===== src/rtl/ram_arb_pkg.sv =====
// Shared types and constants for the two-requester RAM arbiter.
package ram_arb_pkg;

  localparam int NUM_REQ    = 2;
  localparam int DEF_DATA_W = 8;
  localparam int DEF_ADDR_W = 1;

  // One transaction walks IDLE -> ACCESS -> RESP -> IDLE.
  typedef enum logic [1:0] {
    IDLE   = 2'd0,
    ACCESS = 2'd1,
    RESP   = 2'd2
  } state_t;

endpackage


===== src/rtl/ram_arb_rr_pick.sv =====
// Combinational winner select for two requesters.
// Default: a tie goes to the requester named by ptr (round robin).
// With RAM_ARB_FIXED_PRIO_EN defined: a tie always goes to requester 0 and
// ptr is ignored.
module ram_arb_rr_pick
  import ram_arb_pkg::*;
(
  input  logic [NUM_REQ-1:0] req,
  input  logic               ptr,
  output logic [NUM_REQ-1:0] win
);

`ifdef RAM_ARB_FIXED_PRIO_EN
  logic unused_ptr;
  assign unused_ptr = ptr;

  // Requester 0 beats requester 1 whenever both ask.
  always_comb begin
    win    = '0;
    win[0] = req[0];
    win[1] = req[1] & ~req[0];
  end
`else
  // A lone requester wins; a tie goes to the pointer holder.
  always_comb begin
    // NOTE: every output gets a default first so no path leaves it unassigned
    // (otherwise a latch is inferred).
    win = req;
    if (req == 2'b11) begin
      win = ptr ? 2'b10 : 2'b01;
    end
  end
`endif

endmodule


===== src/rtl/ram_rr_arbiter.sv =====
// Two-requester sequencer for a small synchronous RAM. One transaction
// takes three cycles: grant + RAM strobe, RAM access, then ack (+ read data).
// All outputs are registered. Optional macro RAM_ARB_FIXED_PRIO_EN replaces
// round-robin tie breaking with fixed priority for requester 0.
module ram_rr_arbiter
  import ram_arb_pkg::*;
#(
  parameter int DATA_W = DEF_DATA_W,
  parameter int ADDR_W = DEF_ADDR_W
) (
  input  logic                clk,
  input  logic                rst,
  input  logic [NUM_REQ-1:0]  req_i,
  input  logic [NUM_REQ-1:0]  we_i,
  input  logic [ADDR_W-1:0]   addr0_i,
  input  logic [ADDR_W-1:0]   addr1_i,
  input  logic [DATA_W-1:0]   wdata0_i,
  input  logic [DATA_W-1:0]   wdata1_i,
  output logic [NUM_REQ-1:0]  gnt_o,
  output logic [NUM_REQ-1:0]  ack_o,
  output logic [DATA_W-1:0]   rdata_o,
  output logic                mem_en_o,
  output logic                mem_we_o,
  output logic [ADDR_W-1:0]   mem_addr_o,
  output logic [DATA_W-1:0]   mem_wdata_o,
  input  logic [DATA_W-1:0]   mem_rdata_i
);

  state_t              state_q, state_d;
  logic [NUM_REQ-1:0]  win_q, win_d;      // requester owning the current transaction
  logic [NUM_REQ-1:0]  win;
  logic [NUM_REQ-1:0]  gnt_d, ack_d;
  logic [DATA_W-1:0]   rdata_d, mem_wdata_d;
  logic [ADDR_W-1:0]   mem_addr_d;
  logic                mem_en_d, mem_we_d;
  logic                ptr_q;

`ifdef RAM_ARB_FIXED_PRIO_EN
  assign ptr_q = 1'b0;
`else
  // Round-robin pointer: after each completed transaction the other requester
  // is preferred on the next tie.
  always_ff @(posedge clk or posedge rst) begin
    if (rst) begin
      ptr_q <= 1'b0;
    end else if (state_q == RESP) begin
      ptr_q <= win_q[0];
    end
  end
`endif

  ram_arb_rr_pick u_pick (
    .req (req_i),
    .ptr (ptr_q),
    .win (win)
  );

  // Next-state and next-output logic; command registers hold between grants.
  always_comb begin
    state_d     = state_q;
    win_d       = win_q;
    gnt_d       = '0;
    ack_d       = '0;
    rdata_d     = rdata_o;
    mem_en_d    = 1'b0;
    mem_we_d    = mem_we_o;
    mem_addr_d  = mem_addr_o;
    mem_wdata_d = mem_wdata_o;
    case (state_q)
      IDLE: begin
        if (|req_i) begin
          state_d  = ACCESS;
          win_d    = win;
          gnt_d    = win;
          mem_en_d = 1'b1;
          if (win[1]) begin
            mem_we_d    = we_i[1];
            mem_addr_d  = addr1_i;
            mem_wdata_d = wdata1_i;
          end else begin
            mem_we_d    = we_i[0];
            mem_addr_d  = addr0_i;
            mem_wdata_d = wdata0_i;
          end
        end
      end
      ACCESS: begin
        state_d = RESP;
      end
      RESP: begin
        state_d = IDLE;
        ack_d   = win_q;
        if (!mem_we_o) begin
          rdata_d = mem_rdata_i;
        end
      end
      default: begin
        state_d = IDLE;
      end
    endcase
  end

  // State and registered outputs; reset aborts any transaction in flight.
  always_ff @(posedge clk or posedge rst) begin
    if (rst) begin
      state_q     <= IDLE;
      win_q       <= '0;
      gnt_o       <= '0;
      ack_o       <= '0;
      rdata_o     <= '0;
      mem_en_o    <= 1'b0;
      mem_we_o    <= 1'b0;
      mem_addr_o  <= '0;
      mem_wdata_o <= '0;
    end else begin
      // NOTE: sequential state uses non-blocking assignments so every register
      // samples pre-edge values regardless of statement order.
      state_q     <= state_d;
      win_q       <= win_d;
      gnt_o       <= gnt_d;
      ack_o       <= ack_d;
      rdata_o     <= rdata_d;
      mem_en_o    <= mem_en_d;
      mem_we_o    <= mem_we_d;
      mem_addr_o  <= mem_addr_d;
      mem_wdata_o <= mem_wdata_d;
    end
  end

endmodule


===== config.mk =====
export PLATFORM = asap7
export DESIGN_NAME = ram_rr_arbiter
export DESIGN_NICKNAME = d
export VERILOG_FILES = /design/src/rtl/ram_arb_pkg.sv /design/src/rtl/ram_arb_rr_pick.sv /design/src/rtl/ram_rr_arbiter.sv
export SDC_FILE = /design/constraint.sdc
export NUM_CORES = 1
export LEC_CHECK = 0
export ABC_AREA = 0
export BUFFER_PORTS_ARGS = -buffer_cell BUFx3_ASAP7_75t_R
export CAP_MARGIN = 40
export CORE_UTILIZATION = 35
export CORNER = TC
export DETAILED_ROUTE_END_ITERATION = 16
export SYNTH_ARGS = -nofsm -noshare
export SYNTH_HDL_FRONTEND = slang
export SYNTH_SLANG_ARGS = --single-unit

===== constraint.sdc =====
# times in ps, capacitances in fF
create_clock -name clk -period 292 [get_ports clk]
set_clock_uncertainty 20 [all_clocks]
set_input_delay 29.2 -clock clk [delete_from_list [all_inputs] [get_ports clk]]
set_output_delay 29.2 -clock clk [all_outputs]
set_load 1 [all_outputs]

===== asap7_excerpts/config.mk =====
# From asap7/config.mk (excerpt)
# The design's config.mk overrides what is set with ?=.
export DONT_USE_CELLS          = *x1p*_ASAP7* *xp*_ASAP7*
export DONT_USE_CELLS          += SDF* ICG*
export IO_PLACER_H             ?= M4
export IO_PLACER_V             ?= M5
export MIN_ROUTING_LAYER       ?= M2
export MIN_CLK_ROUTING_LAYER   ?= M4
export MAX_ROUTING_LAYER       ?= M7

===== asap7_excerpts/tech.lef =====
# From asap7/lef/asap7_tech_1x_201209.lef (excerpt)
LAYER M1
  TYPE ROUTING ;
  DIRECTION VERTICAL ;
  PITCH 0.036 ;
  WIDTH 0.018 ;
END M1
LAYER M2
  TYPE ROUTING ;
  DIRECTION HORIZONTAL ;
  WIDTH 0.018 ;
  PITCH 0.045 0.036 ;
END M2
LAYER M3
  TYPE ROUTING ;
  DIRECTION VERTICAL ;
  PITCH 0.036 ;
  WIDTH 0.018 ;
END M3
LAYER M4
  TYPE ROUTING ;
  DIRECTION HORIZONTAL ;
  PITCH 0.048 ;
  WIDTH 0.024 ;
END M4
LAYER M5
  TYPE ROUTING ;
  DIRECTION VERTICAL ;
  PITCH 0.048 ;
  WIDTH 0.024 ;
END M5
LAYER M6
  TYPE ROUTING ;
  DIRECTION HORIZONTAL ;
  PITCH 0.064 ;
  WIDTH 0.032 ;
END M6
LAYER M7
  TYPE ROUTING ;
  DIRECTION VERTICAL ;
  PITCH 0.064 ;
  WIDTH 0.032 ;
  TYPE ROUTING ;
  DIRECTION VERTICAL ;
END M7
# From asap7/lef/asap7sc7p5t_28_R_1x_220121a.lef (excerpt)
SITE asap7sc7p5t
  CLASS CORE ;
  SIZE 0.054 BY 0.270 ;
END asap7sc7p5t

===== asap7_excerpts/setRC.tcl =====
# From asap7/setRC.tcl (excerpt)
# Resistance in kohm and capacitance in fF, per um of wire. Final timing uses extracted values instead.
set_layer_rc -layer M2 -resistance 4.62311E-02 -capacitance 1.84542E-01
set_layer_rc -layer M3 -resistance 3.63251E-02 -capacitance 1.53955E-01
set_layer_rc -layer M4 -resistance 2.03083E-02 -capacitance 1.89434E-01
set_layer_rc -layer M5 -resistance 1.93005E-02 -capacitance 1.71593E-01
set_layer_rc -layer M6 -resistance 1.18619E-02 -capacitance 1.76146E-01
set_layer_rc -layer M7 -resistance 1.25311E-02 -capacitance 1.47030E-01
set_wire_rc -signal -resistance 3.23151E-02 -capacitance 1.73323E-01
set_wire_rc -clock -resistance 5.13971E-02 -capacitance 1.44549E-01

===== asap7_excerpts/cells.lib =====
/* An excerpt, not the whole library; the values are those that the flow read. It holds, for a
   selection of cell families, the type with the most total area after synthesis of run 1. It also
   covers part of the worst setup path after layout of run 1. Some of that path's arcs have their
   delay table, in full. Where several tables fit an arc's edges, the slowest sets its delay; tables
   that set no delay on this path are left out. Further tables are examples, with their first few
   index points only. Units and nominal conditions, the same in each file, are given once.
   Everything else is left out. */
/* asap7/lib/NLDM/asap7sc7p5t_AO_RVT_TT_nldm_211120.lib.gz */
library (asap7sc7p5t_AO_RVT_TT_nldm_211120) {
  delay_model : table_lookup;
  capacitive_load_unit (1,ff);
  leakage_power_unit : "1pW";
  time_unit : "1ps";
  voltage_unit : "1V";
  nom_temperature : 25;
  nom_voltage : 0.7;
  operating_conditions (PVT_0P7V_25C) {
    process : 1;
    temperature : 25;
    voltage : 0.7;
  }
  cell (AOI21x1_ASAP7_75t_R) {
    area : 0.11664;
    leakage_power () {
      value : 126.959;
    }
    pin (Y) {
      direction : output;
      function : "(!A1 * !B) + (!A2 * !B)";
    }
    pin (A1) {
      direction : input;
      capacitance : 1.11252;
    }
    pin (A2) {
      direction : input;
      capacitance : 0.963289;
    }
    pin (B) {
      direction : input;
      capacitance : 1.13437;
    }
  }
}
/* asap7/lib/NLDM/asap7sc7p5t_INVBUF_RVT_TT_nldm_220122.lib.gz */
library (asap7sc7p5t_INVBUF_RVT_TT_nldm_211120) {
  lu_table_template (delay_template_7x7_x1) {
    variable_1 : input_net_transition;
    variable_2 : total_output_net_capacitance;
  }
  cell (BUFx2_ASAP7_75t_R) {
    area : 0.0729;
    pin (Y) {
      direction : output;
      function : "A";
      timing () {
        related_pin : "A";
        timing_sense : positive_unate;
        timing_type : combinational;
        cell_rise (delay_template_7x7_x1) {
          index_1 ("5, 10, 20, 40, 80, 160, 320");
          index_2 ("1.44, 2.88, 5.76, 11.52, 23.04, 46.08, 92.16");
          values ( \
            "17.1391, 20.4947, 26.5415, 38.1179, 60.9729, 106.576, 197.685", \
            "18.9382, 22.2233, 28.3809, 39.8884, 62.7182, 108.327, 199.436", \
            "22.2077, 25.515, 31.5351, 43.0399, 65.9169, 111.526, 202.637", \
            "27.6291, 31.04, 37.1229, 48.6769, 71.4952, 117.088, 208.215", \
            "34.9755, 38.488, 44.615, 56.2311, 79.1033, 124.755, 215.846", \
            "44.65, 48.4698, 54.6971, 66.3408, 89.2373, 135.164, 226.117", \
            "56.8816, 61.3067, 67.9985, 79.7046, 102.412, 148.057, 239.265" \
          );
        }
      }
    }
    pin (A) {
      direction : input;
      capacitance : 0.534279;
    }
  }
  cell (INVx1_ASAP7_75t_R) {
    area : 0.04374;
    leakage_power () {
      value : 51.1588;
    }
    pin (Y) {
      direction : output;
      function : "!A";
    }
    pin (A) {
      direction : input;
      capacitance : 0.619928;
    }
  }
}
/* asap7/lib/NLDM/asap7sc7p5t_OA_RVT_TT_nldm_211120.lib.gz */
library (asap7sc7p5t_OA_RVT_TT_nldm_211120) {
  lu_table_template (delay_template_7x7_x1) {
    variable_1 : input_net_transition;
    variable_2 : total_output_net_capacitance;
  }
  cell (OA22x2_ASAP7_75t_R) {
    area : 0.1458;
    leakage_power () {
      value : 190.833;
    }
    pin (Y) {
      direction : output;
      function : "(A1 * B1) + (A1 * B2) + (A2 * B1) + (A2 * B2)";
    }
    pin (A1) {
      direction : input;
      capacitance : 0.547235;
    }
    pin (A2) {
      direction : input;
      capacitance : 0.585863;
    }
    pin (B1) {
      direction : input;
      capacitance : 0.500152;
    }
    pin (B2) {
      direction : input;
      capacitance : 0.554659;
    }
  }
  cell (OAI21x1_ASAP7_75t_R) {
    area : 0.11664;
    pin (Y) {
      direction : output;
      function : "(!A1 * !A2) + (!B)";
      timing () {
        related_pin : "B";
        timing_sense : negative_unate;
        timing_type : combinational;
        when : "(!A1 * A2)";
        cell_rise (delay_template_7x7_x1) {
          index_1 ("5, 10, 20, 40, 80, 160, 320");
          index_2 ("0.72, 1.44, 2.88, 5.76, 11.52, 23.04, 46.08");
          values ( \
            "5.88369, 7.38164, 10.3578, 16.1743, 27.6714, 50.6539, 96.2304", \
            "7.60253, 9.22537, 12.1412, 17.976, 29.5605, 52.441, 97.9558", \
            "10.0604, 12.2765, 15.8883, 21.7398, 33.3176, 56.1454, 101.611", \
            "13.3827, 16.5399, 21.5145, 29.0774, 40.9278, 63.4128, 109.339", \
            "17.9001, 22.2885, 29.1687, 39.7426, 55.1024, 79.0053, 123.973", \
            "23.9921, 30.0369, 39.4875, 54.3169, 75.889, 107.361, 154.853", \
            "32.6278, 40.5544, 53.4187, 73.6242, 103.975, 147.918, 211.22" \
          );
        }
      }
    }
    pin (A1) {
      direction : input;
      capacitance : 1.1124;
    }
    pin (A2) {
      direction : input;
      capacitance : 0.952497;
    }
    pin (B) {
      direction : input;
      capacitance : 1.25069;
    }
  }
}
/* asap7/lib/NLDM/asap7sc7p5t_SEQ_RVT_TT_nldm_220123.lib */
library (asap7sc7p5t_SEQ_RVT_TT_nldm_220123) {
  lu_table_template (delay_template_7x7) {
    variable_1 : input_net_transition;
    variable_2 : total_output_net_capacitance;
  }
  power_lut_template (passive_power_template_7x1) {
    variable_1 : input_transition_time;
  }
  cell (DFFASRHQNx1_ASAP7_75t_R) {
    area : 0.37908;
    leakage_power () {
      value : 288.555;
    }
    pin (QN) {
      direction : output;
      function : "IQN";
      timing () {
        related_pin : "CLK";
        timing_sense : non_unate;
        timing_type : rising_edge;
        cell_fall (delay_template_7x7) {
          index_1 ("5, 10, 20, 40, 80, 160, 320");
          index_2 ("0.72, 1.44, 2.88, 5.76, 11.52, 23.04, 46.08");
          values ( \
            "52.3163, 58.133, 67.2161, 80.6453, 102.26, 141.037, 216.121", \
            "54.0278, 59.8579, 68.9454, 82.3745, 103.994, 142.767, 217.848", \
            "57.3852, 63.2169, 72.3062, 85.7377, 107.359, 146.133, 221.215", \
            "63.0432, 68.8819, 77.9739, 91.4094, 113.046, 151.79, 226.828", \
            "71.2421, 77.1001, 86.1947, 99.6339, 121.274, 160.028, 235.072", \
            "82.509, 88.3227, 97.4044, 110.844, 132.466, 171.227, 246.26", \
            "97.6352, 103.419, 112.47, 125.896, 147.549, 186.348, 261.403" \
          );
        }
      }
    }
    pin (CLK) {
      direction : input;
      capacitance : 0.462899;
      internal_power () {
        when : "(!D * !RESETN * !SETN * !QN)";
        rise_power (passive_power_template_7x1) {
          index_1 ("5, 10");
          values ( \
            "0.267014, 0.264108" \
          );
        }
      }
    }
    pin (D) {
      direction : input;
      capacitance : 0.561679;
    }
    pin (RESETN) {
      direction : input;
      capacitance : 0.73979;
    }
    pin (SETN) {
      direction : input;
      capacitance : 1.07945;
    }
    ff (IQN,IQNN) {
      clear : "!SETN";
      clocked_on : "CLK";
      next_state : "!D";
      preset : "!RESETN";
    }
  }
}
/* asap7/lib/NLDM/asap7sc7p5t_SIMPLE_RVT_TT_nldm_211120.lib.gz */
library (asap7sc7p5t_SIMPLE_RVT_TT_nldm_211120) {
  cell (NAND2x1_ASAP7_75t_R) {
    area : 0.08748;
    leakage_power () {
      value : 91.2355;
    }
    pin (Y) {
      direction : output;
      function : "(!A) + (!B)";
    }
    pin (A) {
      direction : input;
      capacitance : 0.990183;
    }
    pin (B) {
      direction : input;
      capacitance : 0.990331;
    }
  }
}

== The excerpt's cells in the synthesized netlist of run 1 ==
{| class="wikitable"
|+ Cells by type
! cell !! number !! area of all instances (um^2)
|-
| DFFASRHQNx1 || 28 || 10.614
|-
| INVx1 || 37 || 1.618
|-
| OA22x2 || 10 || 1.458
|-
| OAI21x1 || 11 || 1.283
|-
| NAND2x1 || 11 || 0.962
|-
| AOI21x1 || 8 || 0.933
|-
| BUFx2 || 5 || 0.364
|-
| other types (17) || 40 || 4.170
|-
| total || 150 || 21.403
|}

== Worst setup path after layout of run 1, arc by arc ==
Loads are pin plus wire capacitance. Wire resistance can move a delay away from a plain table lookup.

* Path type: register to register
* Launch clock arrival: 51.6 ps

{| class="wikitable"
|+ Arcs
! cell !! arc !! transitions !! input wire delay (ps) !! input slew (ps) !! load capacitance (fF) !! cell delay (ps) !! output arrival (ps)
|-
| DFFASRHQNx1 || CLK -> QN || rise -> fall || 0.0 || 45.3 || 3.64 || 82.5 || 134.1
|-
| AND2x4 || B -> Y || fall -> fall || 0.2 || 44.2 || 1.88 || 29.7 || 164.0
|-
| OAI21x1 || B -> Y || fall -> rise || 0.1 || 9.1 || 4.30 || 14.6 || 178.7
|-
| INVx4 || A -> Y || rise -> fall || 0.3 || 49.2 || 22.48 || 33.6 || 212.7
|-
| OAI21x1 || B -> Y || fall -> rise || 6.1 || 56.3 || 0.68 || 15.0 || 233.8
|-
| OA22x2 || B2 -> Y || rise -> rise || 0.1 || 27.5 || 0.72 || 25.1 || 258.9
|-
| BUFx2 || A -> Y || rise -> rise || 0.1 || 10.3 || 0.64 || 17.2 || 276.2
|}

* Data arrival time: 276.3 ps
* Data required time: 308.8 ps
* Setup slack: 32.5 ps

==> impl_metrics.env, run 1 <==
export IMPL_slew_headroom=0.620
export IMPL_ios=55
export IMPL_root_buffer="BUFx2"
export IMPL_wl_um=443
export IMPL_layout_common_cells="BUFx3, BUFx2, INVx1, DFFASRHQNx1, TIEHIx1"
export IMPL_row_count=28
export IMPL_m2_length_um=157
export IMPL_die_w_um=9.82
export IMPL_drive_gt1_frac=0.473
export IMPL_fin_crit_ps=259
export IMPL_end_kind="flop"
export IMPL_p_leak_nw=21.5
export IMPL_synth_avg_cell_area_um2=0.143
export IMPL_fp_dieArea_um2=96.4
export IMPL_min_path_type="input pin to flop"
export IMPL_clk_pin_slew_ps=45
export IMPL_rsz0062_at_grt="false"
export IMPL_drtPass1Iterations=3
export IMPL_final_max_slew_viol_count=0
export IMPL_cts_tree="built"
export IMPL_synthDistinctLibCells=24
export IMPL_p_per_area_nw_per_um2=18800
export IMPL_arrival_ps=276
export IMPL_mostFrequentLayoutCell="BUFx3"
export IMPL_diodes=0
export IMPL_cap_violations=0
export IMPL_synth_area_leaders="DFFASRHQNx1, INVx1, OA22x2"
export IMPL_drc=0
export IMPL_synth_seq_cells=28
export IMPL_grt_pass1_wl_um=739
export IMPL_die_y_um=9.82
export IMPL_critPathKind="flop to flop"
export IMPL_peakVddDrop_mv=3.60
export IMPL_post_cts_setup_buffers=0
export IMPL_port_buffers=54
export IMPL_grt_max_degree=23
export IMPL_layout_nets=295
export IMPL_track_usage=0.0597
export IMPL_status="finished, final reports clean"
export IMPL_viasPerCell=5.15
export IMPL_synth_yosys_warnings=1
export IMPL_crit_chain="AND2x4, OAI21x1, INVx4, OAI21x1, OA22x2, BUFx2"
export IMPL_wl_m4_um=35
export IMPL_period_share=0.889
export IMPL_numCtsBuffers=3
export IMPL_crit_slowest_cell="DFFASRHQNx1"
export IMPL_critPathMaxStageDelay_ps=83
export IMPL_hold_viol_final=0
export IMPL_antenna_left=0
export IMPL_tightest_slew_ps=121
export IMPL_tns_ps=0
export IMPL_drt_iter0_drc=5
export IMPL_syn_instance_count=150
export IMPL_hpwl_um=325
export IMPL_syn_cell_area_um2=21.4
export IMPL_grt_pass1_vias=1769
export IMPL_overflow=0
export IMPL_clk_path_buf_depth=2
export IMPL_wl_per_cell_um=1.39
export IMPL_final_util=0.527
export IMPL_max_freq_ghz=3.85
export IMPL_vias=1638
export IMPL_core_area_um2=58.8
export IMPL_start_kind="flop"
export IMPL_setup_viol=0
export IMPL_routed_wl_m3_um=203
export IMPL_cts_sink_count=28
export IMPL_clk_latency_ps=52
export IMPL_yosysSeqAreaShare=0.496
export IMPL_htreeDepth=1
export IMPL_cpMostUsedCell="OAI21x1"
export IMPL_initial_core_util=0.364
export IMPL_synth_top_area_cell="DFFASRHQNx1"
export IMPL_path_max_fanout=22
export IMPL_gp_congestion=0.489
export IMPL_required_ps=309
export IMPL_syn_to_final_growth_pct=44.8
export IMPL_synth_top_area_share=0.496
synth_stat cells:
cell / n
BUFx3: 3
AND2x2: 2
BUFx6f: 1
OR3x1: 1
BUFx12f: 1
OA22x2: 10
DFFASRHQNx1: 28
AND4x1: 8
AO21x1: 2
AND2x4: 1
AND3x1: 3
OA211x2: 1
INVx2: 1
BUFx5: 1
TIEHIx1: 1
AOI21x1: 8
NAND2x1: 11
OAI21x1: 11
OA21x2: 11
BUFx2: 5
AND3x4: 1
INVx4: 1
INVx1: 37
NOR2x1: 1
per-stage QoR:
step                      cell area [um2]  cells  hold slack [ps]  total power [mW]  setup WS, ps
after floorplan                      22.6    177             19.5             0.428          71.3
after global placement               28.1    279             38.6             0.496          48.7
after detailed placement             28.1    279             38.8             0.498          43.9
after CTS                            31.0    318             5.44             0.587          34.5
after global routing                 31.0    318             4.73             0.606          23.9
final                                31.0    318             7.87             0.582          32.5
area by class of cell:
type                    count  area (um2)
inverters                  39        1.76
flip-flops and latches     28        10.6
repair buffers             92        7.54
well taps                  56        1.63
multi-input cells          71        7.83
tie cells                  28        1.22
fillers                   349        27.8
clock buffers               4       0.394
kinds of logic after synthesis:
| logic type | after synthesis | synth area share |
|---|---|---|
| flops | 28 | 0.496 |
| compound gates | 43 | 0.238 |
| simple gates | 28 | 0.128 |
| buf+inv | 50 | 0.136 |
| other cells | 1 | 0.00204 |
path summary, 6_finish.rpt:
| check | start | endpoint | slack, ps | cells past startpoint |
|---|---|---|---|---|
| worst max-delay path | state_q[1] | mem_wdata_o[1] | 33 | 6 |
| worst min-delay path | wdata1_i[2] | mem_wdata_o[2] | 8 | 5 |
| worst max register to register | state_q[1] | mem_wdata_o[1] | 33 | 6 |
| worst min register to register | rdata_o[7] | rdata_o[7] | 35 | 1 |
| max in group asynchronous | rst | mem_wdata_o[1] | 157 | 5 |
| min in group asynchronous | rst | gnt_o[0] | 10 | 4 |
what timing repair did:
action,in CTS,in global routing
hold buffers,35,0
endpoints found under the hold margin,37,0
resized for setup,0,0
critical path, delay by kind of cell (launching register included):
family | cells | cell delay [ps]
and+or+nand+nor | 1 | 30
AOI/OAI and AO/OA | 3 | 55
buffers and inverters | 2 | 51
DFF | 1 | 83
power by group:
group	switching (mW)	internal (mW)
Sequential	0.0287	0.187
Combinational	0.144	0.167
Clock	0.0324	0.0222
Total	0.205	0.377
state kept, by name, indices dropped and copies added (netlist names):
name         flops
mem_wdata_o      8
rdata_o          8
ack_o            2
gnt_o            2
state_q          2
win_q            2
mem_addr_o       1
mem_en_o         1
mem_we_o         1
ptr_q            1
metal layers:
layer | global-route usage | up-vias | share of wire
M1 | - | 669 | -
M2 | 0.120 | 829 | 0.35
M3 | 0.116 | 94 | 0.46
M4 | 0.0208 | 46 | 0.079
M5 | 0.0373 | 0 | 0.10
M6 | 0 | 0 | 0
M7 | 0 | - | 0
Note: power is estimated with default switching activity, not from simulation.
==> inputs of run 2 (changes only) <==
clock period = 260 ps   (was 292 ps; I/O delays follow)
==> run 2 against run 1 <==
Non-clock buffer count grew 11. Wire length shrank 1.4%. Global-route usage shrank 0.11 points. Core utilization grew 1.5 points. Highest routed layer unchanged. Critical endpoint unchanged. Sequential share of layout area shrank 0.92 points. Flip-flop and latch count is the same. Fmax grew 2.2%.
==> impl_metrics.env, run 2 (synthesized netlist as in run 1, its figures left out) <==
export IMPL_m2_length_um=164
export IMPL_start_kind="flop"
export IMPL_tns_ps=0
export IMPL_tightest_slew_ps=97.0
export IMPL_layout_common_cells="BUFx3, BUFx2, INVx1, DFFASRHQNx1, TIEHIx1"
export IMPL_wl_um=437
export IMPL_grt_pass1_vias=1765
export IMPL_end_kind="flop"
export IMPL_numCtsBuffers=3
export IMPL_wl_per_cell_um=1.33
export IMPL_hold_viol_final=0
export IMPL_core_area_um2=58.8
export IMPL_final_max_slew_viol_count=0
export IMPL_diodes=0
export IMPL_grt_max_degree=29
export IMPL_gp_congestion=0.498
export IMPL_status="finished, final reports clean"
export IMPL_htreeDepth=1
export IMPL_cap_violations=0
export IMPL_critPathKind="flop to flop"
export IMPL_path_max_fanout=22
export IMPL_port_buffers=54
export IMPL_drtPass1Iterations=4
export IMPL_cts_sink_count=28
export IMPL_track_usage=0.0586
export IMPL_layout_nets=306
export IMPL_final_util=0.542
export IMPL_drive_gt1_frac=0.495
export IMPL_viasPerCell=5.23
export IMPL_root_buffer="BUFx2"
export IMPL_cts_tree="built"
export IMPL_drt_iter0_drc=28
export IMPL_critPathMaxStageDelay_ps=73
export IMPL_slew_headroom=0.697
export IMPL_drc=0
export IMPL_clk_latency_ps=52
export IMPL_crit_slowest_cell="DFFASRHQNx1"
export IMPL_period_share=0.977
export IMPL_overflow=0
export IMPL_row_count=28
export IMPL_die_y_um=9.82
export IMPL_total_power_mw=0.661
export IMPL_hpwl_um=316
export IMPL_crit_chain="AND2x4, OAI21x1, BUFx2, INVx5, OAI21x1, OA22x2, BUFx2"
export IMPL_setup_viol=0
export IMPL_p_leak_nw=22.4
export IMPL_vias=1721
export IMPL_largestRegisters="mem_wdata_o: 8 flops, rdata_o: 8 flops"
export IMPL_min_path_type="input pin to flop"
export IMPL_ios=55
export IMPL_peakVddDrop_mv=4.30
export IMPL_arrival_ps=271
export IMPL_grt_pass1_wl_um=739
export IMPL_syn_to_final_growth_pct=48.8
export IMPL_routed_wl_m3_um=207
export IMPL_fp_dieArea_um2=96.4
export IMPL_antenna_left=0
export IMPL_initial_core_util=0.364
export IMPL_max_freq_ghz=3.94
export IMPL_rsz0062_at_grt="false"
export IMPL_required_ps=277
export IMPL_clk_pin_slew_ps=48
export IMPL_p_per_area_nw_per_um2=20700
export IMPL_clk_path_buf_depth=2
export IMPL_fin_crit_ps=254
export IMPL_mostFrequentLayoutCell="BUFx3"
export IMPL_die_w_um=9.82
export IMPL_wl_m4_um=28
## run 2: cell types whose count changed in the layout (fill, tap and decap cells not counted), sizes merged
cell and change:
BUF +11
## run 2: timing repair
| action | in CTS | in global routing |
|---|---|---|
| hold endpoints to repair | 52 | 2 |
| setup buffers | 0 | 1 |
| gates resized for setup | 0 | 1 |
| setup endpoints to repair | 0 | 7 |
| hold buffers | 41 | 2 |
## run 2: worst max-delay path, delay by kind of cell (launching register included)
| kind | cells | cell delay, ps |
|---|---|---|
| buf+inv | 3 | 70 |
| compound gates | 3 | 45 |
| flops | 1 | 73 |
| simple gates | 1 | 26 |
## run 2: final timing paths
check | from | endpoint | slack [ps] | depth (start not counted)
setup / recovery | state_q[1] | mem_wdata_o[1] | 6 | 7
hold / removal | mem_rdata_i[7] | rdata_o[7] | 3 | 5
setup reg to reg | state_q[1] | mem_wdata_o[1] | 6 | 7
hold reg to reg | rdata_o[7] | rdata_o[7] | 36 | 1
max in group asynchronous | rst | mem_wdata_o[5] | 179 | 5
min in group asynchronous | rst | mem_wdata_o[0] | 8 | 5
## run 2: cell type report
class / count / area (um2)
Clock buffer: 4 / 0.394
Fill cell: 349 / 26.9
Inverter: 39 / 1.78
Multi-Input combinational cell: 71 / 7.83
Sequential cell: 28 / 10.6
Tap cell: 56 / 1.63
Tie cell: 28 / 1.22
Timing Repair Buffer: 103 / 8.38
## run 2: per-layer routing
metal | up-vias | track usage | share of wire
M1 | 691 | - | -
M2 | 903 | 0.124 | 0.38
M3 | 87 | 0.113 | 0.47
M4 | 40 | 0.0158 | 0.064
M5 | 0 | 0.0347 | 0.082
M6 | 0 | 0 | 0
M7 | - | 0 | 0
## run 2: where the power goes
part	switching, mW	internal [mW]
clock network	0.0375	0.0249
registers	0.0300	0.210
logic	0.166	0.192
## run 2: per-stage QoR
stage	area [um2]	instances	worst slack [ps]	hold WS [ps]
2_1_floorplan	22.6	177	39.3	16.3
3_3_place_gp	28.2	281	27.9	38.1
3_5_place_dp	28.2	281	24.2	38.6
4_1_cts	31.6	326	4.73	0.300
5_1_grt	31.9	329	1.02	3.24
6_report	31.9	329	6.10	3.42
